## src/rtl/core_pkg.sv

```systemverilog
// Shared fetch-stage types and constants for the RV32 core.
package core_pkg;
    localparam int XLEN = 32;
    localparam logic [XLEN-1:0] NOP_INSTR_ENC = 32'h0000_0013;
    localparam logic [XLEN-1:0] PC_STEP       = 32'd4;

    typedef enum logic [2:0] {BOOT, REQ, WAIT, KILL, HOLD} fetch_state_t;

    function automatic logic [XLEN-1:0] word_align(input logic [XLEN-1:0] a);
        return {a[XLEN-1:2], 2'b00};
    endfunction
endpackage

```

## src/rtl/pc_fetch_ctrl_pc.sv

```systemverilog
// Architectural PC register with load enable; the next value is chosen by the caller.
module pc
    import core_pkg::*;
#(
    parameter logic [XLEN-1:0] RESET_VECTOR = '0
) (
    input  logic            clk,
    input  logic            reset,
    input  logic            en,
    input  logic [XLEN-1:0] d,
    output logic [XLEN-1:0] q
);
    always_ff @(posedge clk or negedge reset) begin
        if (!reset)  q <= RESET_VECTOR;
        else if (en) q <= d;
    end
endmodule

```

## src/rtl/pc_fetch_ctrl.sv

```systemverilog
// Fetch sequencer: PC selection, single-outstanding imem handshake, IF/ID presentation.
module pc_fetch_ctrl
    import core_pkg::*;
#(
    parameter logic [XLEN-1:0] RESET_VECTOR = 32'h0000_0000,
    parameter logic [XLEN-1:0] NOP_INSTR    = NOP_INSTR_ENC
) (
    input  logic            clk,
    input  logic            reset,
    input  logic            stall_i,
    input  logic            br_taken_i,
    input  logic [XLEN-1:0] br_target_i,
    input  logic            trap_i,
    input  logic [XLEN-1:0] trap_vec_i,
    output logic            imem_req_o,
    output logic [XLEN-1:0] imem_addr_o,
    input  logic            imem_gnt_i,
    input  logic            imem_rvalid_i,
    input  logic [XLEN-1:0] imem_rdata_i,
    output logic            if_valid_o,
    output logic [XLEN-1:0] if_pc_o,
    output logic [XLEN-1:0] if_instr_o,
    output logic            flush_o,
    output logic [XLEN-1:0] pc_o
);
    fetch_state_t    state;
    logic [XLEN-1:0] pc_q, pc_d, target, hold_pc, hold_instr;
    logic            pc_en, redirect;

    assign redirect = trap_i | br_taken_i;
    assign target   = word_align(trap_i ? trap_vec_i : br_target_i);

    always_comb begin
        pc_en = 1'b0;
        pc_d  = pc_q + PC_STEP;
        if (redirect) begin
            pc_en = 1'b1;
            pc_d  = target;
        end else begin
            case (state)
                WAIT:    pc_en = imem_rvalid_i & ~stall_i;
                HOLD:    pc_en = ~stall_i;
                default: pc_en = 1'b0;
            endcase
        end
    end

    pc #(.RESET_VECTOR(RESET_VECTOR)) u_pc (
        .clk   (clk),
        .reset (reset),
        .en    (pc_en),
        .d     (pc_d),
        .q     (pc_q)
    );

    // A stale rvalid in KILL always ends the kill, even if another redirect lands that cycle.
    always_ff @(posedge clk or negedge reset) begin
        if (!reset) begin
            state      <= BOOT;
            hold_pc    <= '0;
            hold_instr <= NOP_INSTR;
        end else begin
            case (state)
                BOOT: state <= REQ;
                REQ:  if (imem_gnt_i) state <= redirect ? KILL : WAIT;
                WAIT: begin
                    if (redirect) begin
                        state <= imem_rvalid_i ? REQ : KILL;
                    end else if (imem_rvalid_i) begin
                        state <= stall_i ? HOLD : REQ;
                        if (stall_i) begin
                            hold_pc    <= pc_q;
                            hold_instr <= imem_rdata_i;
                        end
                    end
                end
                KILL: if (imem_rvalid_i) state <= REQ;
                HOLD: if (redirect || !stall_i) state <= REQ;
                default: state <= BOOT;
            endcase
        end
    end

    assign imem_req_o  = (state == REQ);
    assign imem_addr_o = pc_q;
    assign pc_o        = pc_q;
    assign flush_o     = redirect & reset;

    // Instruction is offered as soon as it returns; stall only decides whether it is parked in HOLD.
    always_comb begin
        if_valid_o = 1'b0;
        if_pc_o    = '0;
        if_instr_o = NOP_INSTR;
        if (!redirect) begin
            case (state)
                WAIT: if (imem_rvalid_i) begin
                    if_valid_o = 1'b1;
                    if_pc_o    = pc_q;
                    if_instr_o = imem_rdata_i;
                end
                HOLD: begin
                    if_valid_o = 1'b1;
                    if_pc_o    = hold_pc;
                    if_instr_o = hold_instr;
                end
                default: ;
            endcase
        end
    end
endmodule

```

## config.mk

```make
export PLATFORM = asap7
export DESIGN_NAME = pc_fetch_ctrl
export DESIGN_NICKNAME = d
export VERILOG_FILES = /design/src/rtl/core_pkg.sv /design/src/rtl/pc_fetch_ctrl_pc.sv /design/src/rtl/pc_fetch_ctrl.sv
export SDC_FILE = /design/constraint.sdc
export NUM_CORES = 1
export LEC_CHECK = 0
export BUFFER_PORTS_ARGS = -buffer_cell BUFx2_ASAP7_75t_R
export CORE_ASPECT_RATIO = 0.5
export CORE_MARGIN = 0.75
export CORE_UTILIZATION = 48
export CORNER = BC
export DETAILED_ROUTE_END_ITERATION = 6
export HOLD_SLACK_MARGIN = 2.0
export PLACE_DENSITY = 0.8
export SLEW_MARGIN = 20
export SYNTH_ARGS = -nofsm -noshare
export SYNTH_HDL_FRONTEND = slang
export SYNTH_SLANG_ARGS = --single-unit
```

## constraint.sdc

```tcl
# times in ps, capacitances in fF
create_clock -name clk -period 220 [get_ports clk]
set_clock_uncertainty 15 [all_clocks]
set_input_delay 33 -clock clk [delete_from_list [all_inputs] [get_ports clk]]
set_output_delay 33 -clock clk [all_outputs]
set_load 1 [all_outputs]
```

==> metrics.yaml, run 1 <==
run_status:
  status: "complete, but fails checks"
  violations: "negative setup slack"
power_and_ir_drop:
  p_leak_uw: 0.0828
  ir_worst_vdd_uv: 7110
  p_per_area_nw_per_um2: 19000
  p_total_uw: 2490
timing:
  hold_viol: 0
  worstMarginPinSlew_ps: 133
  whs_ps: 1.30
  period_minus_slack_ps: 281
  period_share_pct: 128
  timing.final.ws_setup_ps: -60.9
  setup_viol: 94
  relSlewSlack_pct: 58.3
  drv_slew: 0
  fmax_ghz: 3.56
  rsz0062_at_grt: "true"
placement:
  dp_hpwl_mm: 1.83
  place_congestion: 0.600
  placed_area_um2: 118
  io_buffers: 223
  dp.cells: 1115
cells_and_area:
  nNetsFinal: 1272
  multi_input_area_um2: 48.3
  fin_util_pct: 68.4
  register_area_um2: 36.0
  fillerInstances: 923
  instances_no_fill: 1246
  diodes: 0
  drive_gt1_share_pct: 55.5
  final_cell_area_um2: 131
  synthToLayoutAreaGrowth_pct: 39.7
worst_hold_path:
  hold_path_class: "input pin to asynchronous set/reset pin"
routing:
  firstDrtPassIters: 4
  wire_per_inst_um: 2.09
  drt.antenna.violating_nets: 0
  num_vias: 8868
  first_iter_violations: 236
  vias_per_cell: 7.12
  drcViolationCount: 0
  wirelength_mm: 2.60
cts:
  cts_tree: "done"
  numCtsBuffers: 9
  clkSinkCount: 95
  clkTransAtPathRegs_ps: 24
  clk_latency_ps: 52
  htreeDepth: 3
  root_buffer: "BUFx4"
  clock_path_buffers: 2
job:
  cap_violations: 0
yosys:
  ys_seq_area_share_pct: 38.3
  synth_commonest_cells: "AND2x2 (118), DFFASRHQNx1 (95), BUFx2 (87), AO21x1 (79), INVx1 (66)"
  ys_warn_count: 1
  synth_top_area_share_pct: 38.3
  avgSynthCellArea_um2: 0.128
  synthMostInstantiatedCell: "AND2x2"
  synth_cells: 732
  synth_seq_cells: 95
  ys_types: 39
  postSynth.asyncResetShare_pct: 100
  yosys.area.top_type: "DFFASRHQNx1"
  synth_area_leaders: "DFFASRHQNx1 (38%), AND2x2 (11%), AO21x1 (7.4%)"
  ys.flop_type: "DFFASRHQNx1"
  synth.cell_area_um2: 94.0
floorplan:
  start_util_pct: 48.9
  core_area_um2: 192
  die_h_um: 11.4
  row_count: 36
  ios: 234
  die_area_um2: 243
  fp.dieW_um: 21.3
worst_setup_path:
  end_kind: "output pin"
  arrival_ps: 233
  critPathMaxFanout: 7
  startpoint_type: "flip-flop"
  required_ps: 172
  critical_path_class: "flip-flop to output pin"
global_route:
  grt.overflow.total: 0
  grt_start_max_net_pins: 63
  grt_usage_pct: 12.7
  grt_pass1_vias: 8209
  grt_pass1_wl_mm: 3.97
final timing paths:
| check | start | endpoint | slack, ps | cells after the start |
|---|---|---|---|---|
| worst max-delay path | state[2] | if_pc_o[5] | -61 | 6 |
| worst min-delay path | reset | u_pc.q[16] | 1 | 4 |
| worst max register to register | state[2] | u_pc.q[23] | -24 | 8 |
| worst min register to register | hold_instr[13] | hold_instr[13] | 33 | 2 |
| max in group asynchronous | reset | hold_instr[0] | 117 | 4 |
| min in group clk | br_target_i[16] | u_pc.q[16] | 2 | 4 |
critical path: stages (launching register included):
cell and delay (ps):
DFFASRHQNx1 56, BUFx3 21, OR3x2 36, BUFx6f 21, OAI22x1 13, AND2x2 18, BUFx3 12
routing by layer:
layer	part of all wire, %	wire [um]	vias up	global-route usage [%]
M1	-	-	3229	-
M2	33	853	4615	28.5
M3	49	1280	844	26.6
M4	14	353	180	3.55
M5	4.5	117	0	3.10
M6	0	0	0	0
M7	0	0	-	0
cell type report:
cell class | count | area share (%)
Inverter | 67 | 2.26
Timing Repair Buffer | 423 | 27.0
Clock inverter | 5 | 0.555
Multi-Input combinational cell | 472 | 36.7
Clock buffer | 11 | 1.05
Sequential cell | 95 | 27.4
Tap cell | 72 | 1.60
Tie cell | 101 | 3.36
placed cells by master, fill, tap and decap left out, types with 3 or more instances in the layout:
master	n
AND2x2	117
INVx1	64
OR5x1	9
AOI21x1	5
OR2x2	6
OR3x1	22
BUFx6f	32
AO32x1	31
OA211x2	4
DFFASRHQNx1	95
OA21x2	50
NAND2x1	37
BUFx3	135
INVx5	4
TIEHIx1	95
INVx2	3
BUFx2	253
NOR2x2	3
NOR2x1	10
AO221x1	5
OAI21x1	8
OAI22x1	31
TIELOx1	6
AO21x1	78
BUFx4	9
XNOR2x2	10
OR4x2	3
AND3x1	11
OR4x1	10
sequential cells by signal (all words and copies together), names as in the netlist:
name	flops
hold_instr	32
hold_pc	30
state	3
u_pc.q	30
power by group:
group	switching [uW]	leakage (uW)	internal, uW
clock	249	0.00156	180
sequential	153	0.0112	904
combinational	447	0.0701	562
cell families (layout without fill, tap and decap cells):
family,after synthesis,count (layout),synth area share [%]
xor+xnor,12,12,2.08
simple gates,241,241,23.3
other cells,2,101,0.0931
flops,95,95,38.3
fa+ha+maj,1,1,0.140
buf+inv,163,506,10.9
compound gates,218,218,25.2
stage by stage:
step / setup slack (ps) / TNS, ps
after global routing: -66.1 / -4179
after detailed placement: -14.8 / -776
after global placement: -12.6 / -599
after floorplan: -20.1 / -204
final: -60.9 / -3764
after CTS: -56.9 / -3632
what timing repair did:
action,CTS,global route
resized for setup,82,31
pin swaps,47,41
gates cloned,4,2
setup buffers,10,6
setup endpoints to repair,138,122
hold buffers,82,12
hold endpoints to repair,151,12
(Power assumes the default switching activity.)
==> run 2: changes to the inputs <==
- ABC_CLOCK_PERIOD_IN_PS: default -> 220
- CORE_MARGIN: 0.75 -> default
- CORE_UTILIZATION: 48 -> 49
- CTS_BUF_LIST: default -> BUFx2_ASAP7_75t_R BUFx4_ASAP7_75t_R BUFx8_ASAP7_75t_R
- PLACE_DENSITY: 0.8 -> 0.81
==> run 2 against run 1 <==
The flow still finishes with violations (negative setup slack). Global-route usage increased by 0.84 points. Critical path depth increased by 1. Sequential cell count unchanged. First-iteration DRC count increased by 7.2%. Routed wire length increased by 10%. Final cell count increased by 2.9%.
==> metrics.yaml, run 2 (synthesis gave the netlist of run 1 again) <==
run_status:
  status: "complete, but fails checks"  # unchanged
  violations: "negative setup slack"  # unchanged
timing:
  setup_viol: 156  # was 94
  relSlewSlack_pct: 33.4  # was 58.3%
  timing.final.ws_setup_ps: -56.2  # was -60.9 ps
  period_minus_slack_ps: 276  # was 281 ps
  hold_viol: 0  # unchanged
  fmax_ghz: 3.62  # was 3.56 GHz
  worstMarginPinSlew_ps: 213  # was 133 ps
  rsz0062_at_grt: "true"  # unchanged
  fin_tns_setup_ps: -4920  # was -3764 ps
  drv_slew: 0  # unchanged
  period_share_pct: 126  # was 128%
  whs_ps: 3.44  # was 1.30 ps
worst_setup_path:
  end_kind: "output pin"  # unchanged
  required_ps: 172  # about the same
  critical_path_class: "flip-flop to output pin"  # unchanged
  slowest_stage: "DFFASRHQNx1"  # unchanged
  path_cells: "BUFx3 > AND3x4 > NAND2x2 > BUFx6f > OAI22x1 > AND2x2 > BUFx3"  # was BUFx3 > OR3x2 > BUFx6f > OAI22x1 > AND2x2 > BUFx3
  critical_path.top_delay_family: "simple AND/OR/NAND/NOR gates"  # was flip-flops
  crit_buf_inv: 3  # unchanged
  critPathMostFrequentCell: "BUFx3"  # unchanged
  crit_path_max_incr_delay_ps: 52  # was 56 ps
  critPathMaxFanout: 8  # was 7
  startpoint_type: "flip-flop"  # unchanged
  arrival_ps: 228  # was 233 ps
global_route:
  grtUsagem4_pct: 4.07  # was 3.55%
  use_m2_pct: 29.8  # was 28.5%
  grt_use_m3_pct: 28.4  # was 26.6%
  top_usage_layer: "M2"  # unchanged
  grt_pass1_wl_mm: 4.41  # was 3.97 mm
  grt.overflow.total: 0  # unchanged
  grt_start_max_net_pins: 96  # was 63
  grt_pass1_vias: 8663  # was 8209
  grt_usage_pct: 13.5  # was 12.7%
cts:
  clk_latency_ps: 51  # was 52 ps
  clkSinkCount: 95  # unchanged
  clock_path_buffers: 2  # unchanged
  htreeDepth: 3  # unchanged
  clkTransAtPathRegs_ps: 24  # about the same
  cts_tree: "done"  # unchanged
  numCtsBuffers: 9  # unchanged
  root_buffer: "BUFx4"  # unchanged
cells_and_area:
  final_common_cell: "BUFx2"  # unchanged
  nNetsFinal: 1310  # was 1272
  drive_gt1_share_pct: 57.8  # was 55.5%
  most-common-layout-cells: "BUFx2 (278), BUFx3 (126), AND2x2 (118), DFFASRHQNx1 (95), TIEHIx1 (95)"  # was BUFx2 (253), BUFx3 (135), AND2x2 (117), DFFASRHQNx1 (95), TIEHIx1 (95)
  synthToLayoutAreaGrowth_pct: 46.1  # was 39.7%
  diodes: 0  # unchanged
  top_regs: "hold_instr x32, hold_pc x30, u_pc.q x30"  # unchanged
  largest_reg_flops: 32  # unchanged
  top_register: "hold_instr"  # unchanged
  fillerInstances: 799  # was 923
routing:
  wire_per_inst_um: 2.24  # was 2.09 um
  wirelength_mm: 2.87  # was 2.60 mm
  firstDrtPassIters: 4  # unchanged
  drt.antenna.violating_nets: 0  # unchanged
  drcViolationCount: 0  # unchanged
  num_vias: 9205  # was 8868
  first_iter_violations: 253  # was 236
  vias_per_cell: 7.18  # was 7.12
placement:
  io_buffers: 223  # unchanged
  dp_hpwl_mm: 1.85  # was 1.83 mm
  dp_slack_ps: -15.5  # was -14.8 ps
  place_congestion: 0.588  # was 0.600
floorplan:
  die_area_um2: 255  # was 243 um^2
  start_util_pct: 50.9  # was 48.9%
  row_count: 35  # was 36
  core_area_um2: 185  # was 192 um^2
  die_h_um: 11.8  # was 11.4 um
  ios: 234  # unchanged
  fp.dieW_um: 21.6  # was 21.3 um
power_and_ir_drop:
  netSwitchingPower_uw: 904  # was 849 uW
  p_leak_uw: 0.0916  # was 0.0828 uW
  seq_power_share_pct: 41.8  # was 42.4%
  ir_worst_vdd_uv: 7380  # was 7110 uV
  p_int_uw: 1650  # about the same
  swShare_pct: 35.3  # was 34.0%
  power_frac_comb_pct: 42.8  # was 40.4%
  p_per_area_nw_per_um2: 18600  # was 19000 nW/um^2
  pwr-share-clk_pct: 15.5  # was 17.2%
job:
  cap_violations: 0  # unchanged
worst_hold_path:
  hold_path_class: "input pin to flip-flop"  # was input pin to asynchronous set/reset pin
run 2: changes by cell type in the layout (fill, tap and decap cells not counted), sizes merged:
cell,previous run,this run
CKINVDC,1,3
BUF,434,469
OR2,9,10
run 2: layout make-up:
type	count	area [um^2]	share of cell area, %
Clock inverter	7	1.41	1.03
Timing Repair Buffer	460	40.4	29.4
Inverter	67	2.97	2.17
Sequential cell	95	36.0	26.2
Clock buffer	9	0.919	0.669
Tie cell	101	4.42	3.22
Multi-Input combinational cell	473	49.2	35.8
Tap cell	70	2.04	1.49
run 2: routing by layer:
| layer | vias up | wire length [um] |
|---|---|---|
| M2 | 4827 | 901 |
| M5 | 2 | 134 |
| M4 | 170 | 422 |
| M6 | 0 | 0 |
| M1 | 3305 | - |
| M7 | - | 0 |
| M3 | 901 | 1410 |
run 2: final timing paths:
path,start,cells past startpoint,endpoint,slack [ps]
setup / recovery,state[2],7,if_pc_o[29],-56
hold / removal,imem_rdata_i[11],4,hold_instr[11],3
setup reg to reg,state[2],10,hold_pc[15],-31
hold reg to reg,hold_instr[11],2,hold_instr[11],33
max in group asynchronous,reset,4,hold_instr[0],98
min in group asynchronous,reset,4,u_pc.q[18],4
run 2: power groups by stage:
stage	sequential, uW	combinational [uW]	clock [uW]
after floorplan	1070	687	0
after global placement	1070	880	0
after detailed placement	1080	896	0
after CTS	1060	1040	396
after global routing	1080	1130	415
final	1070	1090	396
run 2: worst reg2reg max path: stages (launching register included):
cell         delay [ps]
DFFASRHQNx1          52
BUFx3                18
AND3x4               21
NAND2x2              16
BUFx3                24
BUFx6f               14
OR2x6                24
BUFx6f               17
BUFx12f              15
NAND2x2              10
OA21x2               17
run 2: per-stage QoR:
stage          cell area [um^2]  util, %  power (uW)  std cells
2_1_floorplan              99.1        -        1760        831
3_3_place_gp                117     63.3        1950       1103
3_5_place_dp                117     63.3        1970       1103
4_1_cts                     135     73.3        2500       1265
5_1_grt                     137     74.3        2630       1282
6_report                    137     74.3        2560       1282
run 2: timing repair:
action / in CTS / in global routing
cloned: 21 / 0
resized for setup: 154 / 18
endpoints found under the setup margin: 147 / 156
pin swaps: 60 / 39
setup buffers: 24 / 11
hold endpoints to repair: 119 / 26
hold buffers: 101 / 10
==> run 3: changes to the inputs <==
- CORE_ASPECT_RATIO: 0.5 -> default
- CORE_UTILIZATION: 49 -> 48
- CTS_BUF_LIST: BUFx2_ASAP7_75t_R BUFx4_ASAP7_75t_R BUFx8_ASAP7_75t_R -> BUFx16f_ASAP7_75t_R
- GPL_TIMING_DRIVEN: default -> 0
- PLACE_DENSITY: 0.81 -> 0.8
==> run 3 against run 2 <==
The run still ends with negative setup slack unresolved. Die area rose by 0.47%. Critical endpoint is now if_pc_o[14]. Largest cell class unchanged. Worst setup slack improved by 9.9 ps. Non-clock buffer count fell by 44. Sequential cell count did not move. Combinational power barely moved. Clock-buffer cell count did not move. Power rose by 11%. Largest power group is now registers.
==> metrics.yaml, run 3 (synthesis gave the netlist of run 1 again) <==
run_status:
  status: "complete, but fails checks"  # unchanged
  violations: "negative setup slack"  # unchanged
timing:
  setup_viol: 155  # was 156
  rsz0062_at_grt: "true"  # unchanged
  period_minus_slack_ps: 266  # was 276 ps
  hold_viol: 0  # unchanged
  timing.final.ws_setup_ps: -46.3  # was -56.2 ps
  relSlewSlack_pct: 66.3  # was 33.4%
  drv_slew: 0  # unchanged
  period_share_pct: 121  # was 126%
  fmax_ghz: 3.76  # was 3.62 GHz
  fin_tns_setup_ps: -4358  # was -4920 ps
  worstMarginPinSlew_ps: 108  # was 213 ps
placement:
  dp_slack_ps: -37.5  # was -15.5 ps
  place_congestion: 0.582  # was 0.588
  dp_hpwl_mm: 1.96  # was 1.85 mm
  io_buffers: 223  # unchanged
global_route:
  grt_pass1_wl_mm: 4.24  # was 4.41 mm
  grt.overflow.total: 0  # unchanged
  grt_usage_pct: 13.0  # was 13.5%
  grt_pass1_vias: 7851  # was 8663
  grt_start_max_net_pins: 45  # was 96
cells_and_area:
  synthToLayoutAreaGrowth_pct: 48.7  # was 46.1%
  nNetsFinal: 1266  # was 1310
  fillerInstances: 944  # was 799
  largest_reg_flops: 32  # unchanged
  fin_util_pct: 72.9  # was 74.3%
  drive_gt1_share_pct: 57.0  # was 57.8%
  final_common_cell: "BUFx2"  # unchanged
  diodes: 0  # unchanged
  most-common-layout-cells: "BUFx2 (249), AND2x2 (106), BUFx3 (104), DFFASRHQNx1 (95), TIEHIx1 (95)"  # was BUFx2 (278), BUFx3 (126), AND2x2 (118), DFFASRHQNx1 (95), TIEHIx1 (95)
  top_register: "hold_instr"  # unchanged
  top_regs: "hold_instr x32, hold_pc x30, u_pc.q x30"  # unchanged
cts:
  cts_tree: "done"  # unchanged
  clk_latency_ps: 41  # was 51 ps
  clkSinkCount: 95  # unchanged
  htreeDepth: 3  # unchanged
  clkTransAtPathRegs_ps: 11  # was 24 ps
  clock_path_buffers: 2  # unchanged
  root_buffer: "BUFx16f"  # was BUFx4
  numCtsBuffers: 9  # unchanged
power_and_ir_drop:
  p_leak_uw: 0.101  # was 0.0916 uW
  p_per_area_nw_per_um2: 20400  # was 18600 nW/um^2
  p_total_uw: 2850  # was 2560 uW
  ir_worst_vdd_uv: 7160  # was 7380 uV
floorplan:
  die_area_um2: 256  # was 255 um^2
  die_h_um: 16.0  # was 11.8 um
  fp.dieW_um: 16.0  # was 21.6 um
  ios: 234  # unchanged
  start_util_pct: 49.0  # was 50.9%
  row_count: 51  # was 35
  core_area_um2: 192  # was 185 um^2
job:
  cap_violations: 0  # unchanged
worst_setup_path:
  critPathMaxFanout: 5  # was 8
  required_ps: 172  # about the same
  critical_path_class: "flip-flop to output pin"  # unchanged
  startpoint_type: "flip-flop"  # unchanged
  arrival_ps: 218  # was 228 ps
  end_kind: "output pin"  # unchanged
routing:
  wire_per_inst_um: 2.23  # was 2.24 um
  first_iter_violations: 258  # was 253
  wirelength_mm: 2.83  # was 2.87 mm
  num_vias: 8888  # was 9205
  firstDrtPassIters: 4  # unchanged
  vias_per_cell: 7.00  # was 7.18
  drcViolationCount: 0  # unchanged
  drt.antenna.violating_nets: 0  # unchanged
worst_hold_path:
  hold_path_class: "input pin to asynchronous set/reset pin"  # was input pin to flip-flop
## run 3: repair_timing
| item | in CTS | in global routing |
|---|---|---|
| gates resized for setup | 177 | 61 |
| gates cloned | 18 | 1 |
| setup buffers | 47 | 21 |
| hold buffers | 14 | 1 |
| hold endpoints to repair | 23 | 1 |
| setup endpoints to repair | 154 | 155 |
| pin swaps | 66 | 46 |
## run 3: worst paths after layout
path	slack, ps	cells after the start	start	endpoint
setup / recovery	-46	8	state[1]	if_pc_o[14]
hold / removal	1	3	reset	hold_instr[24]
setup reg to reg	-29	9	state[2]	u_pc.q[14]
hold reg to reg	32	2	hold_instr[29]	hold_instr[29]
max in group asynchronous	140	3	reset	hold_instr[0]
min in group clk	2	3	imem_rdata_i[8]	hold_instr[8]
## run 3: area by class of cell
type	instances	area [um^2]	area share [%]
Timing Repair Buffer	324	29.0	20.7
Multi-Input combinational cell	473	50.5	36.1
Buffer	92	10.6	7.58
Sequential cell	95	36.0	25.8
Tap cell	102	2.97	2.13
Inverter	67	2.99	2.14
Clock buffer	9	2.89	2.06
Clock inverter	7	0.496	0.355
Tie cell	101	4.42	3.16
## run 3: worst max-delay path: stages, from the launching register on
cell,delay [ps]
DFFASRHQNx1,49
INVx3,10
AND3x2,28
NAND2x2,12
BUFx6f,18
BUFx12f,16
OAI22x1,9
AND2x2,18
BUFx3,13
## run 3: layer usage
layer	track usage, %	wire length, um	vias up
M7	0	0	-
M5	3.75	114	2
M6	0	0	0
M1	-	-	3218
M3	26.5	1410	839
M2	28.7	912	4683
M4	4.25	391	146
## run 3: report_power, final
part / switching [uW] / internal (uW) / leakage (uW)
combinational: 460 / 624 / 0.0864
clock: 279 / 385 / 0.00326
sequential: 187 / 912 / 0.0112
## run 3: metrics by stage
stage | hold WS, ps | instances | area (um^2)
after detailed placement | 21.8 | 1158 | 119
after global routing | 2.49 | 1270 | 140
after floorplan | -7.79 | 831 | 99.1
after global placement | 32.0 | 1156 | 118
final | 1.32 | 1270 | 140
after CTS | 2.12 | 1253 | 136
